$ cat src/rtl/i2c_bus_monitor.sv
// Passive I2C bus monitor: synchronises and de-glitches SCL/SDA, decodes
// START/RESTART/STOP and address/data bytes, and queues events in a FWFT FIFO.
module i2c_bus_monitor #(
  parameter int FILTER_LEN = 3,
  parameter int FIFO_DEPTH = 8
) (
  input  logic                          clk_i,
  input  logic                          rst_i,
  input  logic                          scl_i,
  input  logic                          sda_i,
  input  logic                          en_i,
  input  logic                          rd_i,
  input  logic                          clr_ovf_i,
  output logic [11:0]                   evt_o,
  output logic                          empty_o,
  output logic                          full_o,
  output logic [$clog2(FIFO_DEPTH):0]   level_o,
  output logic                          busy_o,
  output logic                          ovf_o
);

  localparam int CW = $clog2(FILTER_LEN + 1);
  localparam int AW = $clog2(FIFO_DEPTH);
  localparam int LW = AW + 1;

  localparam logic [2:0] EV_START   = 3'd0;
  localparam logic [2:0] EV_RESTART = 3'd1;
  localparam logic [2:0] EV_STOP    = 3'd2;
  localparam logic [2:0] EV_ADDR    = 3'd3;
  localparam logic [2:0] EV_DATA    = 3'd4;

  typedef enum logic [1:0] {ST_IDLE, ST_BITS, ST_ACK} state_t;

  // Index 0 is SCL, index 1 is SDA throughout the input path.
  logic [1:0]    sync1, sync2, filt, prev;
  logic [CW-1:0] flt_cnt [2];

  // A line follows its synchronised value only after FILTER_LEN cycles of disagreement.
  always_ff @(posedge clk_i or posedge rst_i) begin
    if (rst_i) begin
      sync1 <= 2'b11;
      sync2 <= 2'b11;
      filt  <= 2'b11;
      prev  <= 2'b11;
      for (int i = 0; i < 2; i++) flt_cnt[i] <= '0;
    end else begin
      sync1 <= {sda_i, scl_i};
      sync2 <= sync1;
      prev  <= filt;
      for (int i = 0; i < 2; i++) begin
        if (sync2[i] == filt[i]) begin
          flt_cnt[i] <= '0;
        end else if (flt_cnt[i] == CW'(FILTER_LEN)) begin
          filt[i]    <= sync2[i];
          flt_cnt[i] <= '0;
        end else begin
          flt_cnt[i] <= flt_cnt[i] + 1'b1;
        end
      end
    end
  end

  logic scl, sda, scl_p, sda_p;
  logic start_c, stop_c, rise_c;

  assign scl   = filt[0];
  assign sda   = filt[1];
  assign scl_p = prev[0];
  assign sda_p = prev[1];

  assign start_c = scl & scl_p & sda_p & ~sda;
  assign stop_c  = scl & scl_p & ~sda_p & sda;
  assign rise_c  = scl & ~scl_p;

  state_t      state;
  logic [2:0]  bit_cnt;
  logic [7:0]  shreg;
  logic        first;
  logic        busy;
  logic        push;
  logic [11:0] push_evt;

  always_comb begin
    push     = 1'b0;
    push_evt = '0;
    if (en_i) begin
      case (state)
        ST_IDLE: begin
          if (start_c) begin
            push     = 1'b1;
            push_evt = {EV_START, 1'b0, 8'h00};
          end
        end
        default: begin
          if (start_c) begin
            push     = 1'b1;
            push_evt = {EV_RESTART, 1'b0, 8'h00};
          end else if (stop_c) begin
            push     = 1'b1;
            push_evt = {EV_STOP, 1'b0, 8'h00};
          end else if (state == ST_ACK && rise_c) begin
            push     = 1'b1;
            push_evt = {(first ? EV_ADDR : EV_DATA), ~sda, shreg};
          end
        end
      endcase
    end
  end

  // Byte decoder; START/STOP abandon any partially shifted byte.
  always_ff @(posedge clk_i or posedge rst_i) begin
    if (rst_i) begin
      state   <= ST_IDLE;
      busy    <= 1'b0;
      bit_cnt <= '0;
      shreg   <= '0;
      first   <= 1'b0;
    end else if (!en_i) begin
      state <= ST_IDLE;
      busy  <= 1'b0;
    end else begin
      case (state)
        ST_IDLE: begin
          if (start_c) begin
            busy    <= 1'b1;
            bit_cnt <= '0;
            first   <= 1'b1;
            state   <= ST_BITS;
          end
        end
        ST_BITS, ST_ACK: begin
          if (start_c) begin
            bit_cnt <= '0;
            first   <= 1'b1;
            state   <= ST_BITS;
          end else if (stop_c) begin
            busy  <= 1'b0;
            state <= ST_IDLE;
          end else if (rise_c) begin
            if (state == ST_BITS) begin
              shreg   <= {shreg[6:0], sda};
              bit_cnt <= bit_cnt + 3'd1;
              if (bit_cnt == 3'd7) state <= ST_ACK;
            end else begin
              first <= 1'b0;
              state <= ST_BITS;
            end
          end
        end
        default: state <= ST_IDLE;
      endcase
    end
  end

  assign busy_o = busy;

  logic [11:0]   mem [FIFO_DEPTH];
  logic [AW-1:0] wr_ptr, rd_ptr;
  logic [LW-1:0] count;
  logic          ovf;
  logic          do_rd, do_wr, drop;

  assign empty_o = (count == '0);
  assign full_o  = (count == LW'(FIFO_DEPTH));
  assign do_rd   = rd_i & ~empty_o;
  assign do_wr   = push & (~full_o | rd_i);
  assign drop    = push & full_o & ~rd_i;

  always_ff @(posedge clk_i) begin
    if (do_wr) mem[wr_ptr] <= push_evt;
  end

  // A pop frees the head slot in the same cycle, so a full FIFO still takes the push.
  always_ff @(posedge clk_i or posedge rst_i) begin
    if (rst_i) begin
      wr_ptr <= '0;
      rd_ptr <= '0;
      count  <= '0;
      ovf    <= 1'b0;
    end else begin
      if (do_wr) wr_ptr <= wr_ptr + 1'b1;
      if (do_rd) rd_ptr <= rd_ptr + 1'b1;
      case ({do_wr, do_rd})
        2'b10:   count <= count + 1'b1;
        2'b01:   count <= count - 1'b1;
        default: count <= count;
      endcase
      if (drop)           ovf <= 1'b1;
      else if (clr_ovf_i) ovf <= 1'b0;
    end
  end

  assign evt_o   = empty_o ? 12'h000 : mem[rd_ptr];
  assign level_o = count;
  assign ovf_o   = ovf;

endmodule

$ cat config.mk
export PLATFORM = asap7
export DESIGN_NAME = i2c_bus_monitor
export DESIGN_NICKNAME = d
export VERILOG_FILES = /design/src/rtl/i2c_bus_monitor.sv
export SDC_FILE = /design/constraint.sdc
export NUM_CORES = 1
export LEC_CHECK = 0
export ABC_AREA = 0
export BUFFER_PORTS_ARGS = -buffer_cell BUFx3_ASAP7_75t_R
export CAP_MARGIN = 20
export CORE_MARGIN = 1
export CORE_UTILIZATION = 65
export CORNER = TC
export CTS_CLUSTER_DIAMETER = 40
export DETAILED_ROUTE_END_ITERATION = 7
export HOLD_SLACK_MARGIN = 3.0
export PLACE_DENSITY = 0.85
export SYNTH_ARGS = -nofsm -noshare
export SYNTH_HDL_FRONTEND = slang
export SYNTH_SLANG_ARGS = --single-unit
$ cat constraint.sdc
# times in ps, capacitances in fF
create_clock -name clk_i -period 985 [get_ports clk_i]
set_clock_uncertainty 10 [all_clocks]
set_input_delay 98.5 -clock clk_i [delete_from_list [all_inputs] [get_ports clk_i]]
set_output_delay 98.5 -clock clk_i [all_outputs]
set_load 5 [all_outputs]
* After elaboration in Yosys (flattened, before gate mapping)
Memories as Yosys holds them, arrays and structs flattened.
Index checks and enable logic that the tools add are counted.
** Word-level totals
- Register bits :: 38
- RAM bits :: 96
- Input bits :: 7
- Output and inout port bits :: 20
- Word-level logic and storage cells :: 126
- Memories :: 1
** Cells by class
- $add $sub $neg :: 7
- Eq/ne operators :: 21
- Muxes and demuxes :: 46
- Bitwise logic cells :: 21
- Reductions and logical operators :: 14
** Memory list
- mem :: depth 8, width 12, read ports 1, clocked after memory_dff 0, write ports 1, RTL line 157 : logic [11:0] mem [FIFO_DEPTH];
** Operator list (count)
- $mux W12 :: 6
- $mux W2 :: 11
- $ne A3 B3 Y1 const B :: 7
- $mux W1 :: 18
- $mux W3 :: 6
- $reduce_and A6 Y1 :: 3
- $and A1 B1 Y1 :: 10
- $not A1 Y1 :: 10
- $add A3 B1 Y3 const B :: 3
- $eq A2 B2 Y1 const B :: 4
- $pmux W4 S2 :: 1
- $ne A6 B6 Y1 const B :: 1
- $pmux W3 S2 :: 1
- $reduce_bool A2 Y1 :: 3
- $ne A5 B5 Y1 const B :: 1
- $add A2 B1 Y2 const B :: 2
- $add A4 B1 Y4 const B :: 1
- $eq A2 B1 Y1 const B :: 2
- $eq A4 B4 Y1 const B :: 1
- $logic_not A4 Y1 :: 1
- $pmux W1 S2 :: 2
- $pmux W2 S2 :: 1
- $reduce_and A2 Y1 :: 2
- $reduce_and A4 Y1 :: 1
- 10 further kinds :: 11

* Longest topological paths before layout
- Word-level depth :: 11
- Gate-level depth with buffers :: 9
- Depth with buffers taken out :: 8

* Least setup slack after synthesis
No wires, ideal clock.
- Path kind :: register to output
- Start point :: register rd_ptr[0]
- End point :: output evt_o[4]
- Data arrival time :: 245.9 ps
- Required time :: 876.5 ps
- Path slack :: 630.6 ps
- Cell stages (with the launch flop) :: 7
- Buffers on the path :: 3
- Cells stage by stage :: DFFASRHQNx1 BUFx2 BUFx2 BUFx2 OA211x2 OR3x1 AND3x1
** On the way
- Word-level cells in the longest chain between the ends :: 2
** RTL lines
- from (decl) :: RTL line 158 : logic [AW-1:0] wr_ptr, rd_ptr;
- from (signal assigned) :: RTL line 182 : if (do_rd) rd_ptr <= rd_ptr + 1'b1;
- $mem_v2 Z8 W12
- $mux W12 :: RTL line 193 : assign evt_o = empty_o ? 12'h000 : mem[rd_ptr];
- to (decl) :: RTL line 14 : output logic [11:0] evt_o,
No other way between the ends.

* Worst setup path in the final report
- Start point :: register rd_ptr[1]
- End point :: output evt_o[5]
The elaborated chain is that of the path after synthesis.

==> run metrics <==
portion of total power attributed to the clock network 0.223; routed length per instance between 1.5 and 2 µm; Area Growth Syn to Fin 8.07%; Critical Path RT 877 ps; worst setup path endpoint evt_o[5]; result of the run complete, no violations; IO Port Bufs 26; remaining design rule violation count 0; category of the most critical setup path reg -> out; vias per inst just over 7; count of different cell masters after synthesis 37; reg2reg end mem[7][2]; cell count of the worst reg-to-reg path 6; cts repair resizes 0; cell row count 44; Setup crit end kind output port; final hold violation count 0; CTS sink cnt about 130; top library cells by usage in the layout, fill and taps aside 96 x DFFHQNx1_ASAP7_75t_R, 92 x NAND2x1_ASAP7_75t_R, 80 x NOR2x1_ASAP7_75t_R; internal power around 0.53 mW; largest net degree at the start of global routing 100; Sum Neg Setup Slack 0 ps; via count of the first global-routing pass roughly 5700; area of the placeable core 144 µm²; Worst EP arrival approximately 470 ps; number of ports placed on the die boundary 27; switching component of the power roughly 0.29 mW; combinational fraction of design power 0.411; final RePlAce weighted congestion about 0.55; Clock Pin Slew Worst Setup and Hold Paths about 16 ps; Seq pwr share 0.367; TritonCTS clock tree done; overall via count from detail_route roughly 6300; total routing usage reported by global routing 0.107; post-synthesis cell count 730; standby leakage power 85.6 nW; unrepaired setup endpoints after global routing no; H-tree depth 4; max-slew violation count 0; placed wire-length estimate roughly 1100 µm; count of maximum capacitance violations 0; Synth Warn # 1; Die Footprint around 200 µm²; DRC violation total after the first TritonRoute iteration 163; final layout net count a little under 800; headroom to the max-slew limit 0.203; startpoint of the worst hold path sda_i; first-pass iteration count of the detailed router 6; launch point of the worst path rd_ptr[1]; final antenna diode count 0; mean instance size in the synthesized netlist 0.132 µm²; number of failing setup endpoints in the final timing report 0; GRT overflow 0; peak fanout along the critical path 27; fraction of final layout cells sized beyond drive strength 1 0.253; final wirelength around 1700 µm; post-CTS setup buffer count 0; Synth Register Bits between 100 and 150; number of buffers created by CTS 17; FF-to-FF Start state[1]; pwr dens 7890 mW/mm²; class of the worst hold path in -> reg; leading cell type in the layout, fill and taps excluded DFFHQNx1_ASAP7_75t_R; sw frac 0.352; flop2flop setup slack between 500 and 600 ps; maximum buffer depth of the clock tree 2; starting density of the core 0.669; clock network latency to the later pin of the worst-skew pair roughly 86 ps; total standard cell area after synthesis slightly below 100 µm²; horizontal extent of the die 14.2 µm; die height ~14 µm; Max Clock Freq 1720 MHz; transition time at the pin with the least slew margin 255 ps; final worst path period need a little under 600 ps; share of the yosys chip area belonging to registers 0.441; wire length of the first global-routing pass ~2700 µm; Peak VDD IR ~2500 µV; Power, Total 0.819 mW; startpoint type of the worst setup path register; clock root buffer master BUFx4_ASAP7_75t_R; post-route ant nets 0; final worst path period share 0.590
==> power by group through the flow <==
stage               logic (mW)  registers [mW]  clock network, mW
detailed placement       0.334           0.305                  0
CTS                      0.336           0.300              0.183
global placement         0.329           0.303                  0
global route             0.350           0.304              0.189
floorplan                0.306           0.290                  0
finish                   0.336           0.300              0.182
==> synth_stat cells <==
cell type                count  area share
AND2x2_ASAP7_75t_R          20       0.018
AND3x1_ASAP7_75t_R          20       0.018
AND3x2_ASAP7_75t_R           1      0.0011
AND4x1_ASAP7_75t_R           8      0.0085
AND4x2_ASAP7_75t_R           1      0.0012
AND5x1_ASAP7_75t_R           1      0.0012
AO21x1_ASAP7_75t_R          71       0.065
AO22x1_ASAP7_75t_R           1      0.0014
AO31x2_ASAP7_75t_R           1      0.0024
AO32x1_ASAP7_75t_R           2      0.0024
AOI211x1_ASAP7_75t_R         1      0.0018
AOI21x1_ASAP7_75t_R         13       0.016
BUFx12f_ASAP7_75t_R          3      0.0082
BUFx2_ASAP7_75t_R           30       0.023
BUFx3_ASAP7_75t_R            9      0.0082
BUFx4f_ASAP7_75t_R           4      0.0049
BUFx6f_ASAP7_75t_R           5      0.0076
DFFASRHQNx1_ASAP7_75t_R     38        0.15
DFFHQNx1_ASAP7_75t_R        96        0.29
FAx1_ASAP7_75t_R             1      0.0021
INVx1_ASAP7_75t_R           77       0.035
INVx2_ASAP7_75t_R            1     0.00061
NAND2x1_ASAP7_75t_R         92       0.084
NAND3x1_ASAP7_75t_R          1      0.0017
NOR2x1_ASAP7_75t_R          80       0.073
OA211x2_ASAP7_75t_R         51       0.062
OA21x2_ASAP7_75t_R          44       0.047
OA31x2_ASAP7_75t_R           1      0.0023
OAI21x1_ASAP7_75t_R          3      0.0036
OAI22x1_ASAP7_75t_R          1      0.0015
OR2x2_ASAP7_75t_R            3      0.0027
OR3x1_ASAP7_75t_R           31       0.028
OR4x1_ASAP7_75t_R            3      0.0032
OR5x1_ASAP7_75t_R            3      0.0036
TIEHIx1_ASAP7_75t_R          1     0.00046
XNOR2x2_ASAP7_75t_R          5      0.0083
XOR2x2_ASAP7_75t_R           7       0.012
==> kinds of logic after synthesis <==
logic type / synth area share
flip-flops: 0.441
AO/OA/AOI/OAI: 0.205
adder cells (fa/ha/maj): 0.00212
AND/OR/NAND/NOR: 0.244
XOR/XNOR: 0.0200
other: 0.000455
buffers and inverters: 0.0872
==> sequential cells by signal, summed over array words and instances, names as in the netlist, 2 cells and up <==
| register | count |
|---|---|
| level_o | 4 |
| state | 2 |
| wr_ptr | 3 |
| sync1 | 2 |
| sync2 | 2 |
| bit_cnt | 3 |
| flt_cnt | 4 |
| rd_ptr | 3 |
| mem | 96 |
| shreg | 8 |
| prev | 2 |
| filt | 2 |
==> worst min path at each step <==
stage | end | slack (ps) | depth (start not counted)
2_1_floorplan | sync2[0] | 37 | 1
3_3_place_gp | sync2[0] | 37 | 1
3_5_place_dp | sync2[0] | 37 | 1
4_1_cts | sync1[1] | 18 | 2
5_1_grt | sync1[1] | 14 | 2
6_report | sync1[1] | 19 | 2
==> layer usage <==
metal	track usage	up-vias	wire, µm	part of all wire
M7	0	-	0	0
M6	0	0	0	0
M5	0.0282	0	39	0.024
M4	0.0338	51	145	0.088
M3	0.221	356	855	0.52
M2	0.240	3453	614	0.37
M1	-	2439	-	-
==> timing repair <==
| item | CTS | global route |
|---|---|---|
| hold buffers | 2 | 0 |
| hold endpoints to repair | 2 | 0 |
| setup endpoints to repair | 0 | 0 |
==> metrics by stage <==
| stage | cell area, µm² | utilization | hold WS, ps | std cells | setup WS (ps) |
|---|---|---|---|---|---|
| global placement | 97.8 | 0.681 | 37.0 | 832 | 509 |
| detailed placement | 97.8 | 0.681 | 37.5 | 832 | 502 |
| CTS | 104 | 0.723 | 18.5 | 866 | 410 |
| global route | 104 | 0.723 | 13.5 | 866 | 386 |
| finish | 104 | 0.723 | 18.9 | 866 | 404 |
| floorplan | 97.7 | - | 36.6 | 767 | 631 |
==> critical path, stage by stage, from the launching register on <==
cell and delay, ps:
DFFASRHQNx1_ASAP7_75t_R 127, INVx1_ASAP7_75t_R 99, OA211x2_ASAP7_75t_R 78, OR3x1_ASAP7_75t_R 31
AND3x1_ASAP7_75t_R 19, BUFx3_ASAP7_75t_R 24
==> cell type report <==
cell class                      count  area, µm²
Clock inverter                     11      0.991
Clock buffer                       21       4.88
Inverter                           78       3.43
Multi-Input combinational cell    466       45.3
Tie cell                           38       1.66
Sequential cell                   134       42.4
Timing Repair Buffer               30       2.65
Tap cell                           88       2.57
Fill cell                         695       39.8
Note: power is estimated with default switching activity, not from simulation.
